===== src/rtl/uart_status_framer_if.sv =====
// Byte-level handshake between the status framer and the async UART transmitter.
// The framer is the master: it offers a byte with tx_start, the transmitter answers with tx_busy.
interface uart_status_framer_if;
    logic       tx_start;
    logic [7:0] tx_data;
    logic       tx_busy;

    modport master (output tx_start, output tx_data, input tx_busy);
    modport slave  (input tx_start, input tx_data, output tx_busy);
endinterface


===== src/rtl/uart_status_framer.sv =====
// Serialises the 32-bit status words of the enabled motors into 7-byte UART frames:
// SYNC, index, data LSB first, XOR checksum of index and data bytes.
//
//   state     | meaning
//   ----------+-------------------------------------------------------
//   IDLE      | waiting for send_req or a pending request
//   SCAN      | walking the latched mask, skipping disabled motors
//   LOAD      | snapshot the motor word, frame starts with SYNC
//   START     | offer current byte once the transmitter is idle
//   WAIT_ACK  | waiting for tx_busy to rise, bounded by ACK_TIMEOUT
//   WAIT_DONE | waiting for tx_busy to fall, then advance the byte
//   DONE      | one-cycle sweep_done, back to IDLE
module uart_status_framer #(
    parameter int          NUM_MOTORS  = 10,
    parameter logic [7:0]  SYNC_BYTE   = 8'h53,
    parameter int          ACK_TIMEOUT = 15
) (
    input  logic                     CLK_SE_AR,
    input  logic                     reset,
    input  logic                     send_req,
    input  logic [NUM_MOTORS-1:0]    motor_mask,
    input  logic [NUM_MOTORS*32-1:0] status_flat,
    uart_status_framer_if.master     tx,
    output logic                     active,
    output logic                     sweep_done,
    output logic                     tx_error
);

    localparam int IDX_W  = $clog2(NUM_MOTORS + 1);
    localparam int MASK_W = 1 << IDX_W;
    localparam int TMO_W  = $clog2(ACK_TIMEOUT + 1);

    localparam logic [2:0] IDLE      = 3'd0;
    localparam logic [2:0] SCAN      = 3'd1;
    localparam logic [2:0] LOAD      = 3'd2;
    localparam logic [2:0] START     = 3'd3;
    localparam logic [2:0] WAIT_ACK  = 3'd4;
    localparam logic [2:0] WAIT_DONE = 3'd5;
    localparam logic [2:0] DONE      = 3'd6;

    logic [2:0]        state_q,    state_d;
    logic [IDX_W-1:0]  idx_q,      idx_d;
    logic [MASK_W-1:0] mask_q,     mask_d;
    logic [31:0]       data_q,     data_d;
    logic [2:0]        byte_cnt_q, byte_cnt_d;
    logic [7:0]        chk_q,      chk_d;
    logic [7:0]        tx_data_q,  tx_data_d;
    logic [TMO_W-1:0]  tmo_q,      tmo_d;
    logic              pending_q,  pending_d;
    logic              tx_error_q, tx_error_d;
    logic [31:0]       word_sel;

    function automatic logic [7:0] frame_byte(input logic [2:0]       n,
                                              input logic [IDX_W-1:0] idx,
                                              input logic [31:0]      d,
                                              input logic [7:0]       chk);
        case (n)
            3'd0:    frame_byte = SYNC_BYTE;
            3'd1:    frame_byte = 8'(idx);
            3'd2:    frame_byte = d[7:0];
            3'd3:    frame_byte = d[15:8];
            3'd4:    frame_byte = d[23:16];
            3'd5:    frame_byte = d[31:24];
            default: frame_byte = chk;
        endcase
    endfunction

    always_comb begin
        word_sel = '0;
        for (int i = 0; i < NUM_MOTORS; i++) begin
            if (idx_q == IDX_W'(i)) word_sel = status_flat[32*i +: 32];
        end
    end

    always_comb begin
        state_d    = state_q;
        idx_d      = idx_q;
        mask_d     = mask_q;
        data_d     = data_q;
        byte_cnt_d = byte_cnt_q;
        chk_d      = chk_q;
        tx_data_d  = tx_data_q;
        tmo_d      = tmo_q;
        tx_error_d = tx_error_q;
        // A request arriving mid-sweep merges into a single pending sweep.
        pending_d  = pending_q | (send_req && (state_q != IDLE));

        case (state_q)
            IDLE: begin
                if (send_req || pending_q) begin
                    mask_d    = MASK_W'(motor_mask);
                    idx_d     = '0;
                    pending_d = 1'b0;
                    state_d   = SCAN;
                end
            end
            SCAN: begin
                if (idx_q == IDX_W'(NUM_MOTORS)) begin
                    state_d = DONE;
                end else if (!mask_q[idx_q]) begin
                    idx_d = idx_q + IDX_W'(1);
                end else begin
                    state_d = LOAD;
                end
            end
            LOAD: begin
                data_d     = word_sel;
                byte_cnt_d = '0;
                chk_d      = '0;
                tx_data_d  = SYNC_BYTE;
                state_d    = START;
            end
            START: begin
                if (!tx.tx_busy) begin
                    tmo_d   = TMO_W'(ACK_TIMEOUT - 1);
                    state_d = WAIT_ACK;
                end
            end
            WAIT_ACK: begin
                if (tx.tx_busy) begin
                    state_d = WAIT_DONE;
                end else if (tmo_q == '0) begin
                    tx_error_d = 1'b1;
                    state_d    = DONE;
                end else begin
                    tmo_d = tmo_q - TMO_W'(1);
                end
            end
            WAIT_DONE: begin
                if (!tx.tx_busy) begin
                    if (byte_cnt_q >= 3'd1 && byte_cnt_q <= 3'd5) chk_d = chk_q ^ tx_data_q;
                    if (byte_cnt_q == 3'd6) begin
                        idx_d   = idx_q + IDX_W'(1);
                        state_d = SCAN;
                    end else begin
                        byte_cnt_d = byte_cnt_q + 3'd1;
                        tx_data_d  = frame_byte(byte_cnt_q + 3'd1, idx_q, data_q, chk_d);
                        state_d    = START;
                    end
                end
            end
            DONE: begin
                state_d = IDLE;
            end
            default: begin
                state_d = IDLE;
            end
        endcase
    end

    always_ff @(posedge CLK_SE_AR) begin
        if (reset) begin
            state_q    <= IDLE;
            idx_q      <= '0;
            mask_q     <= '0;
            data_q     <= '0;
            byte_cnt_q <= '0;
            chk_q      <= '0;
            tx_data_q  <= '0;
            tmo_q      <= '0;
            pending_q  <= 1'b0;
            tx_error_q <= 1'b0;
        end else begin
            state_q    <= state_d;
            idx_q      <= idx_d;
            mask_q     <= mask_d;
            data_q     <= data_d;
            byte_cnt_q <= byte_cnt_d;
            chk_q      <= chk_d;
            tx_data_q  <= tx_data_d;
            tmo_q      <= tmo_d;
            pending_q  <= pending_d;
            tx_error_q <= tx_error_d;
        end
    end

    // tx_start is gated by tx_busy so it can never coincide with a busy transmitter.
    assign tx.tx_start = (state_q == START) && !tx.tx_busy;
    assign tx.tx_data  = tx_data_q;
    assign active      = (state_q != IDLE);
    assign sweep_done  = (state_q == DONE);
    assign tx_error    = tx_error_q;

endmodule


===== src/flat_wrapper.sv =====
// flat-port wrapper written by rule: the top's interface ports become plain ports
module uart_status_framer_flat 
#(
    parameter int          NUM_MOTORS  = 10,
    parameter logic [7:0]  SYNC_BYTE   = 8'h53,
    parameter int          ACK_TIMEOUT = 15
)
  (CLK_SE_AR, reset, send_req, motor_mask, status_flat, active, sweep_done, tx_error, tx_tx_start, tx_tx_data, tx_tx_busy);
  uart_status_framer_if tx_i ();
  input  logic CLK_SE_AR;
  input  logic reset;
  input  logic send_req;
  input  logic [NUM_MOTORS-1:0] motor_mask;
  input  logic [NUM_MOTORS*32-1:0] status_flat;
  output logic active;
  output logic sweep_done;
  output logic tx_error;
  output wire logic [$bits(tx_i.tx_start)-1:0] tx_tx_start;
  output wire logic [$bits(tx_i.tx_data)-1:0] tx_tx_data;
  input wire logic [$bits(tx_i.tx_busy)-1:0] tx_tx_busy;
  assign tx_tx_start = tx_i.tx_start;
  assign tx_tx_data = tx_i.tx_data;
  assign tx_i.tx_busy = tx_tx_busy;
  uart_status_framer #(.NUM_MOTORS(NUM_MOTORS), .SYNC_BYTE(SYNC_BYTE), .ACK_TIMEOUT(ACK_TIMEOUT)) u_core (.CLK_SE_AR(CLK_SE_AR), .reset(reset), .send_req(send_req), .motor_mask(motor_mask), .status_flat(status_flat), .tx(tx_i), .active(active), .sweep_done(sweep_done), .tx_error(tx_error));
endmodule

===== config.mk =====
export PLATFORM = asap7
export DESIGN_NAME = uart_status_framer_flat
export DESIGN_NICKNAME = d
export VERILOG_FILES = /design/src/rtl/uart_status_framer_if.sv /design/src/rtl/uart_status_framer.sv /design/src/flat_wrapper.sv
export SDC_FILE = /design/constraint.sdc
export NUM_CORES = 1
export LEC_CHECK = 0
export BUFFER_PORTS_ARGS = -buffer_cell BUFx2_ASAP7_75t_R
export CORE_MARGIN = 1
export CORE_UTILIZATION = 48
export CORNER = WC
export DETAILED_ROUTE_END_ITERATION = 12
export PLACE_DENSITY_LB_ADDON = 0.2
export SLEW_MARGIN = 20
export SYNTH_ARGS = -nofsm -noshare
export SYNTH_HDL_FRONTEND = slang
export SYNTH_SLANG_ARGS = --single-unit

===== constraint.sdc =====
# times in ps, capacitances in fF
create_clock -name CLK_SE_AR -period 540 [get_ports CLK_SE_AR]
set_clock_uncertainty 20 [all_clocks]
set_input_delay 27 -clock CLK_SE_AR [delete_from_list [all_inputs] [get_ports CLK_SE_AR]]
set_output_delay 27 -clock CLK_SE_AR [all_outputs]
set_load 2 [all_outputs]

==> summary.txt, run 1 <==
Critical path
  • Critical Path RT: 594 ps
  • Most used cell, CP: AO221x1
  • Crit-path max FO: 13
  • Reg2reg start: u_core.idx_q[1]
  • Critical R2R Capture: u_core.data_q[23]
  • CP Class: flip-flop to flip-flop
  • CP startpoint: u_core.idx_q[1]
  • Setup slack, reg-to-reg: 10 ps
  • CP max stage cell: DFFHQNx1
  • Worst setup EP type: flip-flop
  • Critical path arrival: 584 ps
  • Worst setup path endpoint: u_core.data_q[23]
  • Startpoint Class: flip-flop
  • R2R depth: 8
  • CP peak stage delay: 116 ps
  • Critical-path cell list: INVx1 > AND4x1 > BUFx6f > AO221x1 > AO221x1 > OA21x2 > OA211x2 > BUFx2

Layout
  • Layout cell share with drive strength beyond 1: 50.4%
  • Number of diodes: 0
  • Most frequent cells in the layout: BUFx2, AO221x1, DFFHQNx1
  • Most common cell after layout, fill and taps aside: BUFx2
  • Nets@finish: 1,392
  • Area Growth Syn to Fin: 34.1%
  • Final core occ: between 60% and 70%
  • FILL cells: 972

Routing
  • Routed length on M4: 625 µm
  • Via count: 9,391
  • DR iter-0 viols: 410
  • WL/cell: 2.86 µm
  • Routed vias/inst: 8.10
  • M2 wire length: 992 µm
  • Post-DRT Antenna Nets: 0
  • DRC: 0
  • Drt pass-1 iters: 5
  • M3 wire len: 1380 µm
  • Detailed Route WL: 3320 µm

Yosys
  • Synth warnings: 1
  • Synthesized area: 87.4 µm²
  • Flops & latches, synth: 74
  • Synthesized area per cell: roughly 0.12 µm²
  • Post-synthesis sequential area ratio: roughly 25%
  • Synth top area cells: DFFHQNx1, AO221x1, NAND2x1
  • Post-synth top area share: 24.7%
  • Mapped Cells: 711
  • Syn Nets: 1,045
  • Netlist cell types: 36
  • Post-synth top area cell: DFFHQNx1

Global routing
  • M4 usage: 10.3%
  • GR Util M2: 32.5%
  • GRT overflow: 0
  • M3 Use GR: 28.7%
  • GRT busiest layer: M2
  • First-pass GRT wire length: 4840 µm
  • Largest net degree at the start of global routing: 49
  • Vias in the first global route: 8,680
  • Total GRT Usage: 16.3%

STA
  • Fmax: 1890 MHz
  • Hold slack: approximately 5.7 ps
  • PnR worst setup slack: just over 10 ps
  • Final hold violation count: 0
  • Final setup viols: 0
  • Max-slew violations: 0
  • Max-slew headroom: 47.2%
  • Worst-margin pin slew: 169 ps
  • RSZ-0062 raised after global routing: false
  • Post-route clock period utilization: between 90% and 100%
  • Tmin final: 530 ps
  • TNS Setup: 0 ps

Placement
  • Hpwl dp: 2680 µm
  • Dpl ws: 39.9 ps
  • GPL Wtd Cong: 0.651
  • Port Buffer Count: 345

Die
  • Row cnt: 49
  • Die area: 240 µm²
  • CORE AREA: 178 µm²
  • Initial core utilization: 49.1%
  • Die span in x: about 15 µm
  • IO Count: between 300 and 400
  • Chip height: 15.5 µm

Clocking
  • CTS Root Cell: BUFx4
  • # hold bufs at CTS: 26
  • Clock-pin slew on the worst setup and hold paths: between 30 and 40 ps
  • Post CTS Setup Buffer Count: 0
  • TritonCTS Buffers: 9
  • CTS Sinks: 74
  • CTS resizes: 0
  • CTS tree: built
  • Clock Latency Late Sink: 96 ps
  • Clock tree buffer depth: 2
  • H-tree levels: 3

Hold path
  • Worst hold path class: input port to flip-flop

Power
  • Peak VDD IR: 0.00290 V
  • Pwr dens: 5430 nW/µm²
  • Total power: 0.000636 W
  • Pleak: ~1500 nW

Run
  • Max-cap violations: 0

Status
  • Status: complete, no violations
==> registers in the layout, indices dropped and copies added (netlist names) <==
register	flops
u_core.chk_q	8
u_core.state_q	3
u_core.tx_error	1
u_core.byte_cnt_q	3
u_core.tmo_q	4
u_core.idx_q	4
u_core.pending_q	1
u_core.data_q	32
u_core.tx.tx_data	8
u_core.mask_q	10
==> kinds of logic after synthesis <==
group / share of synthesized area [%]
and+or+nand+nor: 23.0
AOI/OAI and AO/OA: 41.6
xor gates and xnor gates: 1.10
buffers and inverters: 9.60
DFF: 24.7
==> worst max-delay path, delay by kind of cell (launching register included) <==
kind            cells  cell delay, ps
simple gates        1              87
flops               1             116
buf+inv             3             146
compound gates      4             139
==> through the flow <==
stage	cells	area [µm²]
floorplan	711	87.4
global placement	1114	113
detailed placement	1114	113
CTS	1155	117
global route	1160	117
finish	1160	117
==> how the worst min path moves through the flow <==
stage	from	end	depth (start not counted)
2_1_floorplan	reset	u_core.state_q[1]	2
3_3_place_gp	motor_mask[2]	u_core.mask_q[2]	2
3_5_place_dp	motor_mask[2]	u_core.mask_q[2]	2
4_1_cts	status_flat[258]	u_core.data_q[2]	4
5_1_grt	status_flat[312]	u_core.data_q[24]	4
6_report	status_flat[281]	u_core.data_q[25]	4
==> report_power, final <==
group          switching (W)  internal [W]
registers          0.0000252      0.000183
clock network      0.0000436     0.0000520
logic               0.000149      0.000182
==> area by class of cell <==
| cell class | count | area [µm²] | share of cell area (%) |
|---|---|---|---|
| Clock buffer | 15 | 1.94 | 1.66 |
| Inverter | 46 | 2.08 | 1.78 |
| Multi-Input combinational cell | 511 | 57.4 | 49.0 |
| Sequential cell | 74 | 21.6 | 18.4 |
| Tap cell | 98 | 2.86 | 2.44 |
| Timing Repair Buffer | 416 | 31.3 | 26.7 |
==> per-layer routing <==
layer / vias to the layer above / share of wire [%]
M7: - / 0
M6: 0 / 0
M5: 0 / 9.6
M4: 269 / 19
M3: 983 / 42
M2: 4683 / 30
M1: 3456 / -
==> cell usage after synthesis <==
cell	instances
AND2x2	15
AND3x1	41
AND4x1	12
AND5x1	1
AO211x2	2
AO21x1	55
AO21x2	1
AO221x1	76
AO222x2	30
AO22x1	30
AO31x2	1
AO32x1	6
AOI211x1	1
AOI21x1	16
AOI221x1	1
BUFx12f	1
BUFx2	71
BUFx3	5
BUFx6f	3
DFFHQNx1	74
INVx1	45
INVx5	1
NAND2x1	66
NAND3x1	2
NOR2x1	16
NOR3x1	1
OA211x2	22
OA21x2	19
OA31x2	1
OAI21x1	9
OAI22x1	12
OR2x2	5
OR3x1	56
OR4x1	5
OR5x1	3
XNOR2x2	6
No activity file was read; power rests on OpenSTA's default activity.
==> inputs of run 2 (changes only) <==
--- a/config.mk
+++ b/config.mk
@@ -7,8 +7,10 @@
 export LEC_CHECK = 0
 export BUFFER_PORTS_ARGS = -buffer_cell BUFx2_ASAP7_75t_R
 export CORE_MARGIN = 1
-export CORE_UTILIZATION = 48
+export CORE_UTILIZATION = 49
 export CORNER = WC
+export CTS_BUF_LIST = BUFx8_ASAP7_75t_R
+export CTS_CLUSTER_DIAMETER = 10
 export DETAILED_ROUTE_END_ITERATION = 12
 export PLACE_DENSITY_LB_ADDON = 0.2
 export SLEW_MARGIN = 20
==> summary.txt, run 2 (synthesis results as in run 1) <==
Layout
  • Max reg flops: 32 (unchanged)
  • Number of diodes: 0 (unchanged)
  • Most common cell after layout, fill and taps aside: BUFx2 (unchanged)
  • Nets@finish: 1,373 (was 1,392)
  • Reg with most FFs: u_core.data_q (unchanged)
  • Layout cell share with drive strength beyond 1: 49.5% (was 50.4%)
  • Most frequent cells in the layout: BUFx2, AO221x1, DFFHQNx1 (unchanged)
  • Area Growth Syn to Fin: 32.4% (was 34.1%)
  • FILL cells: 1,013 (was 972)
  • Register area: 21.6 µm² (unchanged)
  • Biggest regs: u_core.data_q (32), u_core.mask_q (10) (unchanged)
  • Area of the multi-input gates: 57.4 µm² (unchanged)

Clocking
  • # hold bufs at CTS: 11 (was 26)
  • CTS resizes: 0 (unchanged)
  • CTS Root Cell: BUFx8 (was BUFx4)
  • Clock Latency Late Sink: 76 ps (was 96 ps)
  • CTS Sinks: 74 (unchanged)
  • Post CTS Setup Buffer Count: 0 (unchanged)
  • CTS tree: built (unchanged)
  • Clock-pin slew on the worst setup and hold paths: 25 ps (was 39 ps)
  • H-tree levels: 3 (unchanged)
  • Clock tree buffer depth: 2 (unchanged)
  • TritonCTS Buffers: 9 (unchanged)

Critical path
  • Reg2reg start: u_core.idx_q[1] (unchanged)
  • Startpoint Class: flip-flop (unchanged)
  • CP Class: flip-flop to flip-flop (unchanged)
  • Crit-path max FO: 32 (was 13)
  • R2R depth: 7 (was 8)
  • Critical path arrival: 541 ps (was 584 ps)
  • Worst setup EP type: flip-flop (unchanged)
  • Critical R2R Capture: u_core.data_q[23] (unchanged)
  • Setup slack, reg-to-reg: 39 ps (was 10 ps)
  • Critical Path RT: 579 ps (was 594 ps)

Routing
  • DRC: 0 (unchanged)
  • Post-DRT Antenna Nets: 0 (unchanged)
  • WL/cell: 2.81 µm (was 2.86 µm)
  • Via count: 9,329 (was 9,391)
  • DR iter-0 viols: 301 (was 410)
  • Detailed Route WL: 3210 µm (was 3320 µm)
  • Drt pass-1 iters: 4 (was 5)
  • Routed vias/inst: 8.18 (was 8.10)

STA
  • Post-route clock period utilization: 92.8% (was 98.1%)
  • Final setup viols: 0 (unchanged)
  • Final hold violation count: 0 (unchanged)
  • PnR worst setup slack: 38.9 ps (was 10.3 ps)
  • Worst-margin pin slew: 181 ps (was 169 ps)
  • Max-slew headroom: 43.5% (was 47.2%)
  • Max-slew violations: 0 (unchanged)
  • Tmin final: 501 ps (was 530 ps)
  • Hold slack: 5.86 ps (was 5.70 ps)
  • TNS Setup: 0 ps (unchanged)
  • RSZ-0062 raised after global routing: false (unchanged)
  • Fmax: 2000 MHz (was 1890 MHz)

Die
  • Row cnt: 49 (unchanged)
  • IO Count: 346 (unchanged)
  • CORE AREA: 176 µm² (was 178 µm²)
  • Die area: 236 µm² (was 240 µm²)
  • Die span in x: 15.4 µm (was 15.5 µm)
  • Initial core utilization: 49.7% (was 49.1%)
  • Chip height: 15.4 µm (was 15.5 µm)

Global routing
  • First-pass GRT wire length: 4590 µm (was 4840 µm)
  • GRT overflow: 0 (unchanged)
  • GRT busiest layer: M2 (unchanged)
  • Largest net degree at the start of global routing: 35 (was 49)
  • M3 Use GR: 28.2% (was 28.7%)
  • Vias in the first global route: 8,774 (was 8,680)
  • GR Util M2: 33.1% (was 32.5%)
  • Total GRT Usage: 16.0% (was 16.3%)
  • M4 usage: 9.78% (was 10.3%)

Hold path
  • Min-Delay Path Depth: 3 (was 4)
  • WHS Endpoint: u_core.mask_q[9] (was u_core.data_q[25])
  • Worst hold path class: input port to flip-flop (unchanged)
  • HP Start: motor_mask[9] (was status_flat[281])

Placement
  • GPL Wtd Cong: 0.651 (about the same)
  • Dpl ws: 40.5 ps (was 39.9 ps)
  • Port Buffer Count: 345 (unchanged)
  • Hpwl dp: 2620 µm (was 2680 µm)

Status
  • Status: complete, no violations (unchanged)

Power
  • Peak VDD IR: 0.00186 V (was 0.00290 V)
  • Pwr dens: 5530 nW/µm² (was 5430 nW/µm²)
  • Pleak: 1440 nW (was 1470 nW)

Run
  • Max-cap violations: 0 (unchanged)
-- run 2: changes by cell type in the layout (fill, tap and decap cells not counted), sizes merged --
cell	delta
BUF	-24
INV	+5
-- run 2: per-layer routing --
layer / vias up / wire length, µm
M1: 3418 / -
M2: 4612 / 972
M3: 1018 / 1310
M4: 279 / 607
M5: 2 / 314
M6: 0 / 4
M7: - / 0
-- run 2: area by class of cell --
| class | instances | area share, % |
|---|---|---|
| multi-input cells | 511 | 49.6 |
| repair buffers | 397 | 25.6 |
| flip-flops and latches | 74 | 18.6 |
| well taps | 98 | 2.47 |
| inverters | 46 | 1.80 |
| clock buffers | 10 | 1.51 |
| clock inverters | 5 | 0.315 |
-- run 2: per-stage QoR --
stage | cells | utilization [%] | power [W] | area [µm²]
finish | 1141 | 65.8 | 0.000640 | 116
global route | 1141 | 65.8 | 0.000660 | 116
CTS | 1141 | 65.8 | 0.000638 | 116
detailed placement | 1115 | 64.2 | 0.000540 | 113
global placement | 1115 | 64.2 | 0.000539 | 113
floorplan | 711 | - | 0.000484 | 87.4
-- run 2: critical path, stage by stage, from the launching register on --
cell and delay [ps]:
DFFHQNx1 112, INVx1 73, AND4x1 59, BUFx5 59
AO221x1 49, AO221x1 39, OA21x2 32, OA211x2 36
-- run 2: worst max-delay path by stage --
stage | end | startpoint
2_1_floorplan | u_core.idx_q[1] | u_core.idx_q[1]
3_3_place_gp | u_core.data_q[17] | u_core.idx_q[1]
3_5_place_dp | u_core.data_q[23] | u_core.idx_q[1]
4_1_cts | u_core.data_q[23] | u_core.idx_q[1]
5_1_grt | u_core.data_q[9] | u_core.idx_q[1]
6_report | u_core.data_q[23] | u_core.idx_q[1]
-- run 2: power by group --
| part | switching [W] | internal (W) | total (W) |
|---|---|---|---|
| Combinational | 0.000147 | 0.000181 | 0.000329 |
| Clock | 0.0000479 | 0.0000520 | 0.0000999 |
| Sequential | 0.0000268 | 0.000184 | 0.000211 |
==> inputs of run 3 (changes only) <==
--- a/config.mk
+++ b/config.mk
@@ -12,7 +12,9 @@
 export CTS_BUF_LIST = BUFx8_ASAP7_75t_R
 export CTS_CLUSTER_DIAMETER = 10
 export DETAILED_ROUTE_END_ITERATION = 12
+export GPL_TIMING_DRIVEN = 1
 export PLACE_DENSITY_LB_ADDON = 0.2
+export REMOVE_ABC_BUFFERS = 1
 export SLEW_MARGIN = 20
 export SYNTH_ARGS = -nofsm -noshare
 export SYNTH_HDL_FRONTEND = slang
==> summary.txt, run 3 (synthesis results as in run 1) <==
STA
  • Worst-margin pin slew: 188 ps (was 181 ps)
  • Hold slack: 6.80 ps (was 5.86 ps)
  • Fmax: 1970 MHz (was 2000 MHz)
  • Tmin final: 507 ps (was 501 ps)
  • Post-route clock period utilization: 93.8% (was 92.8%)
  • RSZ-0062 raised after global routing: false (unchanged)
  • Final setup viols: 0 (unchanged)
  • Max-slew violations: 0 (unchanged)
  • Max-slew headroom: 41.1% (was 43.5%)
  • Final hold violation count: 0 (unchanged)

Global routing
  • GRT overflow: 0 (unchanged)
  • First-pass GRT wire length: 4350 µm (was 4590 µm)
  • Largest net degree at the start of global routing: 35 (unchanged)
  • Total GRT Usage: 14.7% (was 16.0%)
  • Vias in the first global route: 8,782 (was 8,774)

Critical path
  • Worst setup EP type: flip-flop (unchanged)
  • CP Class: flip-flop to flip-flop (unchanged)
  • Critical path arrival: 544 ps (was 541 ps)
  • Startpoint Class: flip-flop (unchanged)
  • Critical Path RT: 577 ps (was 579 ps)
  • Crit-path max FO: 29 (was 32)

Die
  • Row cnt: 49 (unchanged)
  • CORE AREA: 176 µm² (unchanged)
  • IO Count: 346 (unchanged)
  • Chip height: 15.4 µm (unchanged)
  • Die span in x: 15.4 µm (unchanged)
  • Die area: 236 µm² (unchanged)
  • Initial core utilization: 49.7% (unchanged)

Layout
  • Most frequent cells in the layout: BUFx2, AO221x1, DFFHQNx1 (unchanged)
  • Number of diodes: 0 (unchanged)
  • Area Growth Syn to Fin: 32.6% (was 32.4%)
  • FILL cells: 1,017 (was 1,013)
  • Biggest regs: u_core.data_q (32), u_core.mask_q (10) (unchanged)
  • Register area: 21.6 µm² (unchanged)
  • Most common cell after layout, fill and taps aside: BUFx2 (unchanged)
  • Reg with most FFs: u_core.data_q (unchanged)
  • Nets@finish: 1,375 (was 1,373)
  • Area of the multi-input gates: 57.4 µm² (unchanged)
  • Layout cell share with drive strength beyond 1: 49.6% (was 49.5%)
  • Final core occ: 65.9% (was 65.8%)
  • Max reg flops: 32 (unchanged)
  • Final Instance Area: 116 µm² (about the same)

Power
  • Pleak: 1450 nW (was 1440 nW)
  • Peak VDD IR: 0.00220 V (was 0.00186 V)
  • Pwr dens: 5510 nW/µm² (was 5530 nW/µm²)
  • Total power: 0.000638 W (was 0.000640 W)

Hold path
  • Worst hold path class: input port to flip-flop (unchanged)

Routing
  • Routed vias/inst: 7.95 (was 8.18)
  • WL/cell: 2.55 µm (was 2.81 µm)
  • DR iter-0 viols: 317 (was 301)
  • Via count: 9,096 (was 9,329)
  • Post-DRT Antenna Nets: 0 (unchanged)
  • DRC: 0 (unchanged)
  • Drt pass-1 iters: 4 (unchanged)
  • Detailed Route WL: 2910 µm (was 3210 µm)

Status
  • Status: complete, no violations (unchanged)

Placement
  • Port Buffer Count: 345 (unchanged)
  • GPL Wtd Cong: 0.617 (was 0.651)
  • Hpwl dp: 2340 µm (was 2620 µm)
  • Placed Area: 113 µm² (about the same)

Clocking
  • TritonCTS Buffers: 9 (unchanged)
  • CTS Sinks: 74 (unchanged)
  • Clock Latency Late Sink: 77 ps (was 76 ps)
  • Clock-pin slew on the worst setup and hold paths: 26 ps (was 25 ps)
  • CTS Root Cell: BUFx8 (unchanged)
  • Clock tree buffer depth: 2 (unchanged)
  • CTS tree: built (unchanged)
  • CTS resizes: 0 (unchanged)
  • H-tree levels: 3 (unchanged)

Run
  • Max-cap violations: 0 (unchanged)
==> run 3: cell types whose count changed in the layout (fill, tap and decap cells not counted), sizes merged <==
| cell | change |
|---|---|
| INV | +1 |
| BUF | +2 |
==> run 3: report_power, final <==
part | switching (W) | internal (W) | leakage, nW | total [W]
sequential | 0.0000235 | 0.000184 | 195 | 0.000207
clock | 0.0000498 | 0.0000532 | 40.8 | 0.000103
combinational | 0.000146 | 0.000180 | 1210 | 0.000328
total | 0.000220 | 0.000417 | 1450 | 0.000638
==> run 3: area by class of cell <==
| class | instances | area share, % |
|---|---|---|
| Clock buffer | 10 | 1.51 |
| Clock inverter | 6 | 0.428 |
| Inverter | 46 | 1.80 |
| Multi-Input combinational cell | 511 | 49.5 |
| Sequential cell | 74 | 18.6 |
| Tap cell | 98 | 2.47 |
| Timing Repair Buffer | 399 | 25.6 |
==> run 3: stage by stage <==
stage | setup TNS, ps | cells | setup slack (ps)
after floorplan | -10964 | 631 | -228
after global placement | 0 | 1117 | 45.1
after detailed placement | 0 | 1117 | 41.3
after CTS | 0 | 1144 | 42.0
after global routing | 0 | 1144 | 19.2
final | 0 | 1144 | 33.2
==> run 3: critical path, cell delays in order (launching register included) <==
cell      delay, ps
DFFHQNx1        138
INVx1            59
AND4x1           65
BUFx6f           46
AO221x1          51
AO21x1           28
OR3x1            28
AND3x1           35
==> run 3: path summary, 6_finish.rpt <==
kind               startpoint               end  slack, ps  depth (start not counted)
max           u_core.idx_q[3]  u_core.data_q[7]         33                          7
min             motor_mask[3]  u_core.mask_q[3]          7                          3
max reg2reg   u_core.idx_q[3]  u_core.data_q[7]         33                          7
min reg2reg  u_core.data_q[0]  u_core.data_q[0]         78                          2
==> run 3: timing repair <==
action | 4_1_cts | 5_1_grt
setup buffers | 0 | 0
endpoints found under the hold margin | 11 | 0
hold buffers | 11 | 0
==> run 3: layer usage <==
layer / global-route usage, % / routed length [µm]
M7: 0 / 0
M6: 0 / 0
M5: 7.76 / 253
M4: 8.23 / 483
M3: 26.9 / 1260
M2: 29.8 / 912
